`src/rtl/drive_cmd_arbiter.sv`:
```
// rtl/drive_cmd_arbiter.sv - mode-selecting command arbiter with dead-time, reversal gap, interlock and aux pulsing
//
// Selects one of N_MODES command channels and drives the device command from it.
// Channel 0 is the OFF channel and always produces an all-zero command.
// Command bits: [0] forward, [1] backward, [2] left, [3] right, [CMD_W-1:4] aux.
//
// Ports:
//   clk          - divided system clock
//   reset        - asynchronous, active-high reset
//   mode_sel     - requested mode index (values >= N_MODES select channel 0)
//   cmd_in       - packed channel commands, channel k at [k*CMD_W +: CMD_W]
//   cmd_out      - registered command to the device
//   active_mode  - mode currently driving cmd_out
//   switching    - high while the mode-change dead time is running
//   conflict_cnt - saturating count of cycles containing an opposing-command conflict
module drive_cmd_arbiter #(
  parameter int N_MODES     = 4,
  parameter int SEL_W       = 2,
  parameter int CMD_W       = 6,
  parameter int DEAD_CYCLES = 4,
  parameter int REV_GAP     = 2
) (
  input  logic                     clk,
  input  logic                     reset,
  input  logic [SEL_W-1:0]         mode_sel,
  input  logic [N_MODES*CMD_W-1:0] cmd_in,
  output logic [CMD_W-1:0]         cmd_out,
  output logic [SEL_W-1:0]         active_mode,
  output logic                     switching,
  output logic [7:0]               conflict_cnt
);

  localparam logic [0:0] ST_RUN  = 1'b0;
  localparam logic [0:0] ST_DEAD = 1'b1;

  // Counters keep at least one bit so zero-length gaps still elaborate.
  localparam int DW = (DEAD_CYCLES > 0) ? $clog2(DEAD_CYCLES + 1) : 1;
  localparam int RW = (REV_GAP > 0) ? $clog2(REV_GAP + 1) : 1;

  // Aux field mask; the low four motion bits are never part of aux_prev.
  localparam logic [CMD_W-1:0] AUX_MASK = {CMD_W{1'b1}} << 4;

  logic [0:0]       state;
  logic [SEL_W-1:0] target;
  logic [DW-1:0]    dead_cnt;
  logic [RW-1:0]    rev_cnt;
  logic [CMD_W-1:0] aux_prev;

  logic [SEL_W-1:0] eff_sel;
  logic [SEL_W-1:0] run_sel;
  logic [CMD_W-1:0] req;
  logic [CMD_W-1:0] tgt_req;
  logic [CMD_W-1:0] run_cmd;
  logic [RW-1:0]    rev_next;
  logic             fwd, bwd, left, right;
  logic             any_conflict;
  logic             rev_start;

  // Out-of-range selections collapse onto the OFF channel.
  assign eff_sel = ({1'b0, mode_sel} < (SEL_W+1)'(N_MODES)) ? mode_sel : '0;

  // With no dead time a mode change takes effect on the same edge, so the
  // requested channel drives the output directly.
  assign run_sel = (DEAD_CYCLES == 0) ? eff_sel : active_mode;

  always_comb begin
    req     = '0;
    tgt_req = '0;
    for (int k = 0; k < N_MODES; k++) begin
      if (run_sel == SEL_W'(k)) req = cmd_in[k*CMD_W +: CMD_W];
      if (target == SEL_W'(k))  tgt_req = cmd_in[k*CMD_W +: CMD_W];
    end
    if (run_sel == '0) req = '0;
    if (target == '0)  tgt_req = '0;

    fwd   = req[0];
    bwd   = req[1];
    left  = req[2];
    right = req[3];

    any_conflict = (fwd & bwd) | (left & right);

    // A reversal is a currently-driven direction facing a request for the
    // opposite direction alone.
    rev_start = (REV_GAP > 0) &&
                ((cmd_out[0] && bwd && !fwd) || (cmd_out[1] && fwd && !bwd));

    run_cmd    = '0;
    run_cmd[0] = fwd & ~bwd;
    run_cmd[1] = bwd & ~fwd;
    run_cmd[2] = left & ~right;
    run_cmd[3] = right & ~left;
    // Aux bits pulse for one cycle on each rising edge of the request.
    run_cmd    = run_cmd | (req & ~aux_prev & AUX_MASK);

    rev_next = rev_cnt;
    if (rev_start) begin
      run_cmd[1:0] = 2'b00;
      rev_next     = RW'(REV_GAP);
    end else if (rev_cnt != '0) begin
      run_cmd[1:0] = 2'b00;
      rev_next     = rev_cnt - RW'(1);
    end
  end

  always_ff @(posedge clk or posedge reset) begin
    if (reset) begin
      state        <= ST_RUN;
      target       <= '0;
      dead_cnt     <= '0;
      rev_cnt      <= '0;
      aux_prev     <= '0;
      cmd_out      <= '0;
      active_mode  <= '0;
      switching    <= 1'b0;
      conflict_cnt <= '0;
    end else begin
      case (state)
        ST_RUN: begin
          if ((eff_sel != active_mode) && (DEAD_CYCLES > 0)) begin
            state     <= ST_DEAD;
            switching <= 1'b1;
            target    <= eff_sel;
            dead_cnt  <= DW'(DEAD_CYCLES);
            cmd_out   <= '0;
          end else begin
            active_mode <= run_sel;
            cmd_out     <= run_cmd;
            rev_cnt     <= rev_next;
            aux_prev    <= req & AUX_MASK;
            if (any_conflict && (conflict_cnt != 8'hFF))
              conflict_cnt <= conflict_cnt + 8'd1;
          end
        end
        ST_DEAD: begin
          cmd_out <= '0;
          if (eff_sel != target) begin
            // Retargeting restarts the full dead time.
            target   <= eff_sel;
            dead_cnt <= DW'(DEAD_CYCLES);
          end else if (dead_cnt == DW'(1)) begin
            state       <= ST_RUN;
            switching   <= 1'b0;
            active_mode <= target;
            rev_cnt     <= '0;
            // Seed with the held aux level so it does not pulse on entry.
            aux_prev    <= tgt_req & AUX_MASK;
          end else begin
            dead_cnt <= dead_cnt - DW'(1);
          end
        end
        default: begin
          state     <= ST_RUN;
          switching <= 1'b0;
        end
      endcase
    end
  end

endmodule

```
`config.mk`:
```
export PLATFORM = asap7
export DESIGN_NAME = drive_cmd_arbiter
export DESIGN_NICKNAME = d
export VERILOG_FILES = /design/src/rtl/drive_cmd_arbiter.sv
export SDC_FILE = /design/constraint.sdc
export NUM_CORES = 1
export LEC_CHECK = 0
export ABC_AREA = 1
export ABC_CLOCK_PERIOD_IN_PS = 335
export BUFFER_PORTS_ARGS = -buffer_cell BUFx2_ASAP7_75t_R
export CAP_MARGIN = 20
export CELL_PAD_IN_SITES_DETAIL_PLACEMENT = 0
export CELL_PAD_IN_SITES_GLOBAL_PLACEMENT = 1
export CORE_AREA = 1 1 10 10.2
export CORNER = TC
export CTS_CLUSTER_SIZE = 24
export DETAILED_ROUTE_END_ITERATION = 12
export DIE_AREA = 0 0 11 11.2
export PLACE_DENSITY = 0.75
export SLEW_MARGIN = 20
export SYNTH_ARGS = -nofsm -noshare
export SYNTH_HDL_FRONTEND = slang
export SYNTH_SLANG_ARGS = --single-unit
```
`constraint.sdc`:
```
# times in ps, capacitances in fF
create_clock -name clk -period 335 [get_ports clk]
set_input_delay 33.5 -clock clk [delete_from_list [all_inputs] [get_ports clk]]
set_output_delay 33.5 -clock clk [all_outputs]
set_load 2 [all_outputs]
```
Yosys cells after proc, flatten, opt, wreduce, memory -nomap -nowiden --
Cells that the tools add are included.
Word-level totals: word-level logic and storage cells 103, input port bits 28, bits in registers 31
Cells by class: bitwise gates (word level) 16, reductions and logical operators 18, equal/unequal tests 17, add/sub/neg operators 3, multiplexer cells 40
Operators by type and width (count):
- 2-to-1 mux 6 bit | 12
- 2-to-1 mux 2 bit | 12
- case mux 6 bit (2 select lines) | 2
- AND reduction 3 bit | 4
- 2-to-1 mux 3 bit | 3
- adder 8 x 1 -> 8 bit, second input constant | 1
- == test 2 bit, second input constant | 4
- != test 8 bit, second input constant | 1
- case mux 2 bit (2 select lines) | 2
- bitwise AND 1 bit | 6
- bitwise AND 6 bit | 1
- 2-to-1 mux 1 bit | 6
- != test 2 bit, second input constant | 3
- != test 3 bit, second input constant | 2
- inverter 1 bit | 6
- inverter 6 bit | 1
- bitwise OR 4 x 6 -> 6 bit | 1
- case mux 3 bit (2 select lines) | 1
- logical AND 1 bit | 5
- == test 2 x 1 -> 1 bit, second input constant | 2
- logical NOT 2 bit | 2
- != test 2 x 1 -> 1 bit, second input constant | 2
- != test 2 bit | 2
- case mux 1 bit (2 select lines) | 2
- 9 further kinds | 11

Depth between registers and ports, before layout --
Gate-level depths: netlist of the first run.
depth after elaboration 12, gate-level depth with buffers 10, gate-level depth less buffers 9

Worst setup path after synthesis of the first run --
Ideal clock, no wire load.
kind register -> register, from reg active_mode[0], to reg conflict_cnt[0], setup slack 49.0 ps, arrival 257.5 ps, required time 306.5 ps, cell stages (with the launch flop) 10, period minus slack after synthesis 286.0 ps, buffers on the path 1, cells stage by stage DFFASRHQNx1 -> BUFx12f -> NOR2x2 -> NAND2x2 -> NAND2x2 -> NOR2x2 -> NOR2x2 -> NAND2x1 -> AOI21x1 -> XOR2x1
On the way: cells in the longest elaborated chain, start to end 9, elaborated cells between the ends (all ways) 15, classes of those cells 4 x eq/ne; 4 x mux; 4 x bitwise; 3 x reduce/logical
RTL lines:
- from (decl) | RTL line 28 | output logic [SEL_W-1:0] active_mode,
- from (signal assigned) | RTL line 127 | active_mode <= run_sel;
- from (signal assigned) | RTL line 144 | active_mode <= target;
- == test 2 x 1 -> 1 bit | RTL line 70 | if (run_sel == SEL_W'(k)) req = cmd_in[k*CMD_W +: CMD_W];
- 2-to-1 mux 6 bit (3 in series) | RTL line 70
- 2-to-1 mux 6 bit | RTL line 73 | if (run_sel == '0) req = '0;
- bitwise AND 1 bit | RTL line 81 | any_conflict = (fwd & bwd) | (left & right);
- bitwise OR 1 bit | RTL line 81
- logical AND 1 bit | RTL line 131 | if (any_conflict && (conflict_cnt != 8'hFF))
- AND reduction 3 bit (no line) (*)
- to (signal assigned) | RTL line 132 | conflict_cnt <= conflict_cnt + 8'd1;
- to (decl) | RTL line 30 | output logic [7:0] conflict_cnt
Every way passes the cells marked *; elsewhere a longest branch is shown, timed or not. A chain may end at the register's enable or synchronous reset.

Worst setup path after layout of the first run --
from reg active_mode[1], to reg conflict_cnt[0]
The elaborated chain is that of the path after synthesis.

==> impl_metrics.yaml, run 1 <==
logic_synthesis:
  avgSynthCellArea_um2: 0.1397
  synth_seq_cells: 27
  synth_flop_cell: "DFFASRHQNx1"
  synth_area_um2: 27.38
  post_synth_xor_area_fraction_pct: 7.668
  synth-compound-area-share_pct: 11.18
  async_flop_share_pct: 100.0
  yosysWarnings: 1
  synth_comb_area_leader: "simple AND/OR/NAND/NOR gates"
  synthSimpleGateAreaFrac_pct: 35.89
  ys_seq_area_share_pct: 37.38
  netlist_instances: 196
  ys_types: 26
  synthAdderAreaFrac_pct: 0
sta:
  max_slew.worst_pin.slew_ps: 229.7
  tns_ps: 0
  timing.final.hold_violations: 0
  setup_violations: 0
  setup_slack_ps: 24.09
  relSlewSlack_pct: 28.21
  whs_ps: 7.621
  clock_skew_ps: 6.593
  slew_viol_final: 0
  fin_crit_sh_pct: 92.81
  period_minus_slack_ps: 310.9
  max_freq_mhz: 3216
  rsz0062_at_grt: "false"
cts:
  clock-sinks: 27
  cts_resized: 0
  cts_hold_buf: 2
  cts_tree: "done"
  clockRootBuffer: "BUFx2"
  clk_pin_slew_ps: 49
  cts-buffers-inserted: 3
  ctsLongestPathBuffers: 2
  cts_max_level: 1
  cts_setup_buffers: 0
  clk_latency_ps: 53
pwr:
  vdd_drop_max_v: 0.002561
  powerDensity_nw_per_um2: 12040
  p_leak_nw: 23.60
  p_total_mw: 0.4050
floorplan:
  die_w_um: 11
  start_util_pct: 34.28
  dieArea_um2: 123.2
  num_io_pins: 45
  rows: 33
  fp.dieH_um: 11.20
  core-area_um2: 79.87
critical_path:
  path_max_fanout: 10
  required_ps: 367
  r2r-start: "active_mode[1]"
  critPathArrivalTime_ps: 343
  crit_path_end_kind: "flop"
  crit_path_start: "active_mode[1]"
  start_kind: "flop"
  critPathKind: "reg2reg"
finish:
  multi_input_area_um2: 14.99
  ff_latch_area_um2: 10.24
  drive_above_1_share_pct: 32.96
  synthToLayoutAreaGrowth_pct: 22.84
  num_antenna_cells: 0
  finish.net_count: 296
  fillers: 429
grt:
  grt_use_m2_pct: 10.22
  grt_max_degree: 28
  grt_pass1_vias: 1795
  grt.busiest_layer: "M3"
  gr-usage-m4_pct: 1.591
  overflow: 0
  grt_use_m3_pct: 11.20
  grt_pass1_wl_um: 816
  grt_usage_pct: 5.079
hold_path:
  hold_start: "cmd_in[21]"
  hold_path_class: "in2reg"
place:
  preCtsSetupSlack_ps: 28.41
  numPortBuffers: 38
  dpl.hpwl_um: 386.5
  place_congestion: 0.5105
routing:
  via_per_inst: 5.502
  wl_per_cell_um: 1.453
  dr.pass1.iters: 3
  ant_nets: 0
  drc: 0
  drt-total-wl_um: 484
  drt_iter0_markers: 16
  num_vias: 1832
run_status:
  status: "completed"
run:
  cap_violations: 0
==> per-layer routing <==
metal	routed length, um	vias up
M7	0	-
M6	0	0
M5	21	0
M4	33	23
M3	246	80
M2	182	990
M1	-	739
==> path summary, 6_finish.rpt <==
kind	to	slack (ps)	depth (start not counted)
setup / recovery	conflict_cnt[0]	24	9
hold / removal	cmd_out[2]	8	3
setup reg to reg	conflict_cnt[0]	24	9
hold reg to reg	switching	55	1
max in group asynchronous	conflict_cnt[4]	265	2
min in group asynchronous	cmd_out[5]	33	2
==> where the power goes <==
part / internal (mW) / switching, mW
clock: 0.0218 / 0.0298
combinational: 0.102 / 0.129
sequential: 0.102 / 0.0192
==> logic make-up (layout without fill, tap and decap cells) <==
group | Yosys count | count (layout)
AO/OA/AOI/OAI | 28 | 28
buffers and inverters | 36 | 81
other | 1 | 27
XOR/XNOR | 13 | 13
AND/OR/NAND/NOR | 91 | 91
flip-flops | 27 | 27
==> worst max-delay path, cell delays in order (launching register included) <==
cell and delay, ps:
DFFASRHQNx1 65, BUFx3 34, NOR2x2 31, NAND2x2 18
NAND2x2 18, NOR2x2 17, NOR2x2 16, NAND2x1 12
AOI21x1 42, XOR2x1 33
==> layout by cell type, fill, tap and decap left out <==
cell type    Yosys  final
BUFx2            0     43
INVx1           27     27
DFFASRHQNx1     27     27
TIEHIx1          1     27
NAND2x1         21     21
NAND3x1         14     14
AND3x1          14     14
NOR2x1          12     12
XOR2x2          10     10
AO21x1          10     10
OAI21x1          9      9
NOR2x2           8      8
OR3x1            8      8
NAND2x2          5      5
AND2x2           5      5
INVx4            4      4
AOI21x1          4      4
OA21x2           3      3
INVx2            3      3
BUFx3            0      3
XNOR2x2          2      2
OR4x1            2      2
AND5x1           2      2
XOR2x1           1      1
OAI22x1          1      1
OA31x2           1      1
BUFx10           0      1
==> sequential cells by signal, summed over array words and instances, names as in the netlist <==
signal,flops
aux_prev,2
active_mode,2
conflict_cnt,8
dead_cnt,3
target,2
cmd_out,6
state,1
switching,1
rev_cnt,2
==> cell usage after synthesis (4+ instances only) <==
cell,count,area share [%]
AND2x2,5,1.6
AND3x1,14,4.5
AO21x1,10,3.2
AOI21x1,4,1.7
DFFASRHQNx1,27,37
INVx1,27,4.3
INVx4,4,1.3
NAND2x1,21,6.7
NAND2x2,5,2.7
NAND3x1,14,8.2
NOR2x1,12,3.8
NOR2x2,8,4.3
OAI21x1,9,3.8
OR3x1,8,2.6
XOR2x2,10,5.9
==> layout make-up <==
type | instances | area share (%)
tie cells | 27 | 3.511
well taps | 66 | 5.722
inverters | 34 | 5.072
clock buffers | 4 | 1.257
repair buffers | 43 | 9.449
multi-input cells | 132 | 44.56
flip-flops and latches | 27 | 30.43
==> stage by stage <==
step	instances	util, %	area, um^2
floorplan	222	-	28.52
global placement	327	41.40	33.07
detailed placement	327	41.40	33.07
global route	333	42.11	33.64
finish	333	42.11	33.64
CTS	333	42.11	33.64
Note: power is estimated with default switching activity, not from simulation.
==> inputs of run 2 (changes only) <==
==> config.mk (replaced) <==
export PLATFORM = asap7
export DESIGN_NAME = drive_cmd_arbiter
export DESIGN_NICKNAME = d
export VERILOG_FILES = /design/src/rtl/drive_cmd_arbiter.sv
export SDC_FILE = /design/constraint.sdc
export NUM_CORES = 1
export LEC_CHECK = 0
export ABC_CLOCK_PERIOD_IN_PS = 335
export BUFFER_PORTS_ARGS = -buffer_cell BUFx2_ASAP7_75t_R
export CAP_MARGIN = 20
export CELL_PAD_IN_SITES_DETAIL_PLACEMENT = 1
export CELL_PAD_IN_SITES_GLOBAL_PLACEMENT = 2
export CORE_AREA = 1 1 9.2 9.4
export CORNER = TC
export CTS_CLUSTER_SIZE = 24
export DETAILED_ROUTE_END_ITERATION = 12
export DIE_AREA = 0 0 10.2 10.4
export PLACE_DENSITY = 0.88
export SLEW_MARGIN = 20
export SYNTH_ARGS = -nofsm -noshare
export SYNTH_HDL_FRONTEND = slang
export SYNTH_SLANG_ARGS = --single-unit
==> run 2 against run 1 <==
Compared with the run above:
- utilization grew 1.2 points
- synthesized cell count shrank 19%
- final area shrank 15%
- power shrank 33%
- sequential cell count is the same
- combinational power shrank 46%
- first-iteration DRC count grew 56%
- fmax shrank 2.4%
- register-to-register slack lost 8 ps
- largest cell class unchanged
- via count shrank 11%
- clock-buffer cell count shrank 1
==> impl_metrics.yaml, run 2 <==
finish:
  fillers: 439
  drive_above_1_share_pct: 35.53
  largest_reg_flops: 8
  multi_input_area_um2: 10.40
  mostFrequentLayoutCells: "BUFx2 (43), INVx1 (28), DFFASRHQNx1 (27), TIEHIx1 (27), AO21x1 (15)"
  regMostFlops: "conflict_cnt"
  reg_top3: "conflict_cnt (8), cmd_out (6), dead_cnt (3)"
  final_area_um2: 28.58
  num_antenna_cells: 0
  final_common_cell: "BUFx2"
  stdcell_count: 288
  ff_latch_area_um2: 10.24
  synthToLayoutAreaGrowth_pct: 26.37
  finish.net_count: 257
place:
  dpl_cell_area_um2: 28.10
  place_congestion: 0.5148
  dp_cells: 282
  numPortBuffers: 38
  dpl.hpwl_um: 362.3
  preCtsSetupSlack_ps: 24.93
cts:
  cts-buffers-inserted: 3
  clockRootBuffer: "BUFx2"
  clk_pin_slew_ps: 50
  ctsLongestPathBuffers: 2
  cts_setup_buffers: 0
  cts_tree: "done"
  clk_latency_ps: 54
  cts_hold_buf: 2
  cts_resized: 0
  clock-sinks: 27
  cts_max_level: 1
logic_synthesis:
  yosysWarnings: 1
  synth_seq_cells: 27
  ys_top_cells_by_area: "DFFASRHQNx1 (45%), AO21x1 (5.8%), INVx1 (5.4%)"
  synth_area_um2: 22.61
  synth-compound-area-share_pct: 19.73
  synthAdderAreaFrac_pct: 0
  synthTopCellsByCount: "INVx1 (28), DFFASRHQNx1 (27), AO21x1 (15)"
  netlist_instances: 158
  async_flop_share_pct: 100.0
  avgSynthCellArea_um2: 0.1431
  post_synth_xor_area_fraction_pct: 6.705
  synth_top_cell_by_area: "DFFASRHQNx1"
  ys_seq_area_share_pct: 45.26
  synth_flop_cell: "DFFASRHQNx1"
  post-synth-top-count-cell: "INVx1"
  synthSimpleGateAreaFrac_pct: 19.54
  ys_types: 36
  yosysTopAreaCellShare_pct: 45.26
  synth_comb_area_leader: "compound AO/OA/AOI/OAI gates"
hold_path:
  hold_path_class: "in2reg"
critical_path:
  critPathKind: "reg2reg"
  r2r-start: "active_mode[1]"
  reg2reg_to: "conflict_cnt[3]"
  worstSetupEndpoint: "conflict_cnt[3]"
  start_kind: "flop"
  ff2ff_setup_slack_ps: 16
  crit_path_start: "active_mode[1]"
  path_cells: "BUFx3 > INVx8 > AND2x4 > AO22x2 > AOI22x1 > OR5x1 > XNOR2x1"
  path_max_fanout: 9
  critPathArrivalTime_ps: 355
  reg2regPathDepth: 7
  cp_slowest_stage_delay_ps: 81
  slowest_stage: "DFFASRHQNx1"
  required_ps: 372
  crit_path_end_kind: "flop"
routing:
  drc: 0
  num_vias: 1631
  ant_nets: 0
  drt_iter0_markers: 25
  dr.pass1.iters: 2
  drt-total-wl_um: 442
  via_per_inst: 5.663
  wl_per_cell_um: 1.535
grt:
  grt_pass1_vias: 1646
  grt_max_degree: 28
  grt_use_m3_pct: 10.60
  grt.busiest_layer: "M2"
  gr-usage-m4_pct: 1.336
  grt_pass1_wl_um: 728
  grt_use_m2_pct: 11.12
  overflow: 0
  grt_usage_pct: 5.372
pwr:
  powerDensity_nw_per_um2: 9535
  vdd_drop_max_v: 0.001937
  p_total_mw: 0.2725
  p_leak_nw: 20.43
run_status:
  status: "completed"
sta:
  slew_viol_final: 0
  setup_violations: 0
  tns_ps: 0
  max_freq_mhz: 3139
  max_slew.worst_pin.slew_ps: 230.6
  setup_slack_ps: 16.41
  rsz0062_at_grt: "false"
  period_minus_slack_ps: 318.6
  relSlewSlack_pct: 27.95
  clock_skew_ps: 5.813
  fin_crit_sh_pct: 95.10
  timing.final.hold_violations: 0
floorplan:
  fp.dieH_um: 10.40
  rows: 30
  start_util_pct: 34.24
  num_io_pins: 45
  die_w_um: 10.20
  core-area_um2: 66.05
  dieArea_um2: 106.1
run:
  cap_violations: 0
## run 2: cell types whose count changed after synthesis, sizes merged, moves of 5 or more
cell,change
AND2,+8
AND3,-7
AO21,+5
AO22,+7
NAND2,-19
NAND3,-14
NOR2,-18
OAI21,-6
XNOR2,+5
XOR2,-9
## run 2: cell families after synthesis
group                  after synthesis
AO/OA/AOI/OAI                       40
XOR/XNOR                             9
buffers and inverters               34
flip-flops                          27
other                                1
AND/OR/NAND/NOR                     47
## run 2: final cells by class
class | count | area share (%)
sequential | 27 | 35.82
tie | 27 | 4.133
timing repair buffer | 43 | 11.12
tap | 60 | 6.122
multi-input combinational | 96 | 36.38
inverter | 31 | 5.255
clock inverter | 1 | 0.4082
clock buffer | 3 | 0.7653
## run 2: report_power, final
group / switching (mW) / internal (mW) / total (mW) / leakage [nW]
clock network: 0.0319 / 0.0116 / 0.0435 / 0.358
registers: 0.0132 / 0.0898 / 0.103 / 4.45
logic: 0.0695 / 0.0565 / 0.126 / 15.6
total: 0.115 / 0.158 / 0.272 / 20.4
## run 2: stage by stage
stage / utilization [%] / hold WS, ps
floorplan: - / 41.40
global placement: 42.54 / 61.45
detailed placement: 42.54 / 62.73
CTS: 43.27 / 2.432
global route: 43.27 / 2.477
finish: 43.27 / 3.528
## run 2: critical path, delay by kind of cell, from the launching register on
family / cells / cell delay, ps
compound gates: 2 / 69
flops: 1 / 81
simple gates: 2 / 83
buf+inv: 2 / 50
xor+xnor: 1 / 14
## run 2: per-layer routing
metal  wire length [um]  share of wire [%]  up-vias
M7                    0                  0        -
M5                   38                8.6        0
M3                  217                 49       78
M6                    0                  0        0
M4                   30                6.8       30
M1                    -                  -      630
M2                  156                 35      893
## run 2: worst min path at each step
stage                     start    endpoint  slack (ps)  depth (start not counted)
floorplan           mode_sel[0]   target[0]          41                          1
global placement    aux_prev[5]  cmd_out[5]          61                          1
detailed placement   rev_cnt[1]  rev_cnt[1]          63                          1
CTS                  cmd_in[13]  cmd_out[0]           2                          3
global route         cmd_in[13]  cmd_out[0]           2                          3
finish               cmd_in[13]  cmd_out[0]           4                          3
==> inputs of run 3 (changes only) <==
--- a/config.mk
+++ b/config.mk
@@ -5,7 +5,7 @@
 export SDC_FILE = /design/constraint.sdc
 export NUM_CORES = 1
 export LEC_CHECK = 0
-export ABC_CLOCK_PERIOD_IN_PS = 335
+export ABC_CLOCK_PERIOD_IN_PS = 370
 export BUFFER_PORTS_ARGS = -buffer_cell BUFx2_ASAP7_75t_R
 export CAP_MARGIN = 20
 export CELL_PAD_IN_SITES_DETAIL_PLACEMENT = 1
==> constraint.sdc (replaced) <==
# times in ps, capacitances in fF
create_clock -name clk -period 370 [get_ports clk]
set_input_delay 37 -clock clk [delete_from_list [all_inputs] [get_ports clk]]
set_output_delay 37 -clock clk [all_outputs]
set_load 2 [all_outputs]
==> run 3 against run 2 <==
Compared with the run above:
- wire length up 0.45%
- largest power group unchanged
- power decreased by 10%
- fmax decreased by 1.2%
- critical endpoint unchanged
==> impl_metrics.yaml, run 3 (synthesis results as in run 2) <==
run_status:
  status: "completed"
place:
  dpl.hpwl_um: 356.4
  place_congestion: 0.5115
  preCtsSetupSlack_ps: 51.56
  numPortBuffers: 38
finish:
  final_util_pct: 43.64
  reg_top3: "conflict_cnt (8), cmd_out (6), dead_cnt (3)"
  final_common_cell: "BUFx2"
  mostFrequentLayoutCells: "BUFx2 (44), INVx1 (28), DFFASRHQNx1 (27), TIEHIx1 (27), AO21x1 (15)"
  synthToLayoutAreaGrowth_pct: 27.46
  num_antenna_cells: 0
  largest_reg_flops: 8
  fillers: 441
  drive_above_1_share_pct: 36.09
  regMostFlops: "conflict_cnt"
  finish.net_count: 259
sta:
  clock_skew_ps: 5.484
  period_minus_slack_ps: 322.5
  setup_violations: 0
  fin_crit_sh_pct: 87.17
  slew_viol_final: 0
  relSlewSlack_pct: 74.30
  max_freq_mhz: 3101
  max_slew.worst_pin.slew_ps: 82.25
  setup_slack_ps: 47.48
  rsz0062_at_grt: "false"
  timing.final.hold_violations: 0
  tns_ps: 0
cts:
  cts_max_level: 1
  cts_tree: "done"
  clock-sinks: 27
  cts_resized: 0
  cts_setup_buffers: 0
  ctsLongestPathBuffers: 2
  clk_latency_ps: 53
  clk_pin_slew_ps: 48
  clockRootBuffer: "BUFx2"
  cts-buffers-inserted: 3
  cts_hold_buf: 0
floorplan:
  start_util_pct: 34.24
  dieArea_um2: 106.1
  core-area_um2: 66.05
  fp.dieH_um: 10.40
  rows: 30
  die_w_um: 10.20
  num_io_pins: 45
routing:
  dr.pass1.iters: 3
  drt_iter0_markers: 36
  drc: 0
  ant_nets: 0
  wl_per_cell_um: 1.531
  num_vias: 1663
  via_per_inst: 5.734
  drt-total-wl_um: 444
grt:
  grt_usage_pct: 5.367
  grt_pass1_wl_um: 726
  grt_pass1_vias: 1598
  overflow: 0
  grt_max_degree: 28
pwr:
  netSwitchingPower_mw: 0.1024
  clkPwrFrac_pct: 15.3
  p_leak_nw: 20.68
  intPower_mw: 0.1427
  p_seq_share_pct: 39.3
  swShare_pct: 41.78
  powerDensity_nw_per_um2: 8507
  p_total_mw: 0.2452
  vdd_drop_max_v: 0.001778
  p_comb_share_pct: 45.3
critical_path:
  start_kind: "flop"
  path_max_fanout: 9
  critPathKind: "reg2reg"
  required_ps: 407
  crit_path_end_kind: "flop"
  critPathArrivalTime_ps: 359
run:
  cap_violations: 0
hold_path:
  hold_path_class: "in2reg"
[run 3: changes by cell type in the layout (fill, tap and decap cells not counted), sizes merged]
cell / before / now
BUF: 46 / 48
[run 3: stage by stage]
stage                     instances  hold WS [ps]  instance area (um^2)
final                           290         5.033                 28.82
after global routing            290         2.623                 28.82
after CTS                       285         2.014                 28.31
after detailed placement        281         62.81                 28.01
after global placement          281         61.50                 28.01
after floorplan                 184         44.90                 23.75
[run 3: worst max-delay path, cell delays in order, from the launching register on]
cell and delay [ps]:
DFFASRHQNx1 100, AND2x2 38, AO21x1 22, AO22x2 34, AOI22x1 45, OR5x1 42
XNOR2x1 23
[run 3: cell type report]
| type | instances | area (um^2) | share of cell area (%) |
|---|---|---|---|
| Clock buffer | 3 | 0.2187 | 0.7587 |
| Clock inverter | 1 | 0.08748 | 0.3035 |
| Inverter | 31 | 1.502 | 5.210 |
| Multi-Input combinational cell | 96 | 10.40 | 36.06 |
| Sequential cell | 27 | 10.24 | 35.51 |
| Tap cell | 60 | 1.750 | 6.070 |
| Tie cell | 27 | 1.181 | 4.097 |
| Timing Repair Buffer | 45 | 3.455 | 11.99 |
[run 3: path summary, 6_finish.rpt]
kind	from	slack, ps	to	cells after the start
min in group asynchronous	reset	15	conflict_cnt[2]	4
min	mode_sel[1]	5	target[1]	2
max reg2reg	active_mode[1]	47	conflict_cnt[3]	6
max in group asynchronous	reset	298	cmd_out[0]	5
min reg2reg	aux_prev[4]	60	cmd_out[4]	1
max	active_mode[1]	47	conflict_cnt[3]	6
[run 3: routing by layer]
metal	vias up	global-route usage (%)	routed length, um
M7	-	0	0
M5	0	3.410	37
M1	633	-	-
M2	918	11.51	162
M4	31	1.454	35
M3	81	10.13	208
M6	0	0	0
[run 3: power by group through the flow]
stage                     Sequential, mW  Combinational (mW)  Clock (mW)
final                             0.0964               0.111      0.0376
after global routing              0.0973               0.118      0.0415
after global placement            0.0988               0.109           0
after CTS                         0.0965               0.110      0.0387
after floorplan                   0.0946              0.0976           0
after detailed placement          0.0993               0.110           0
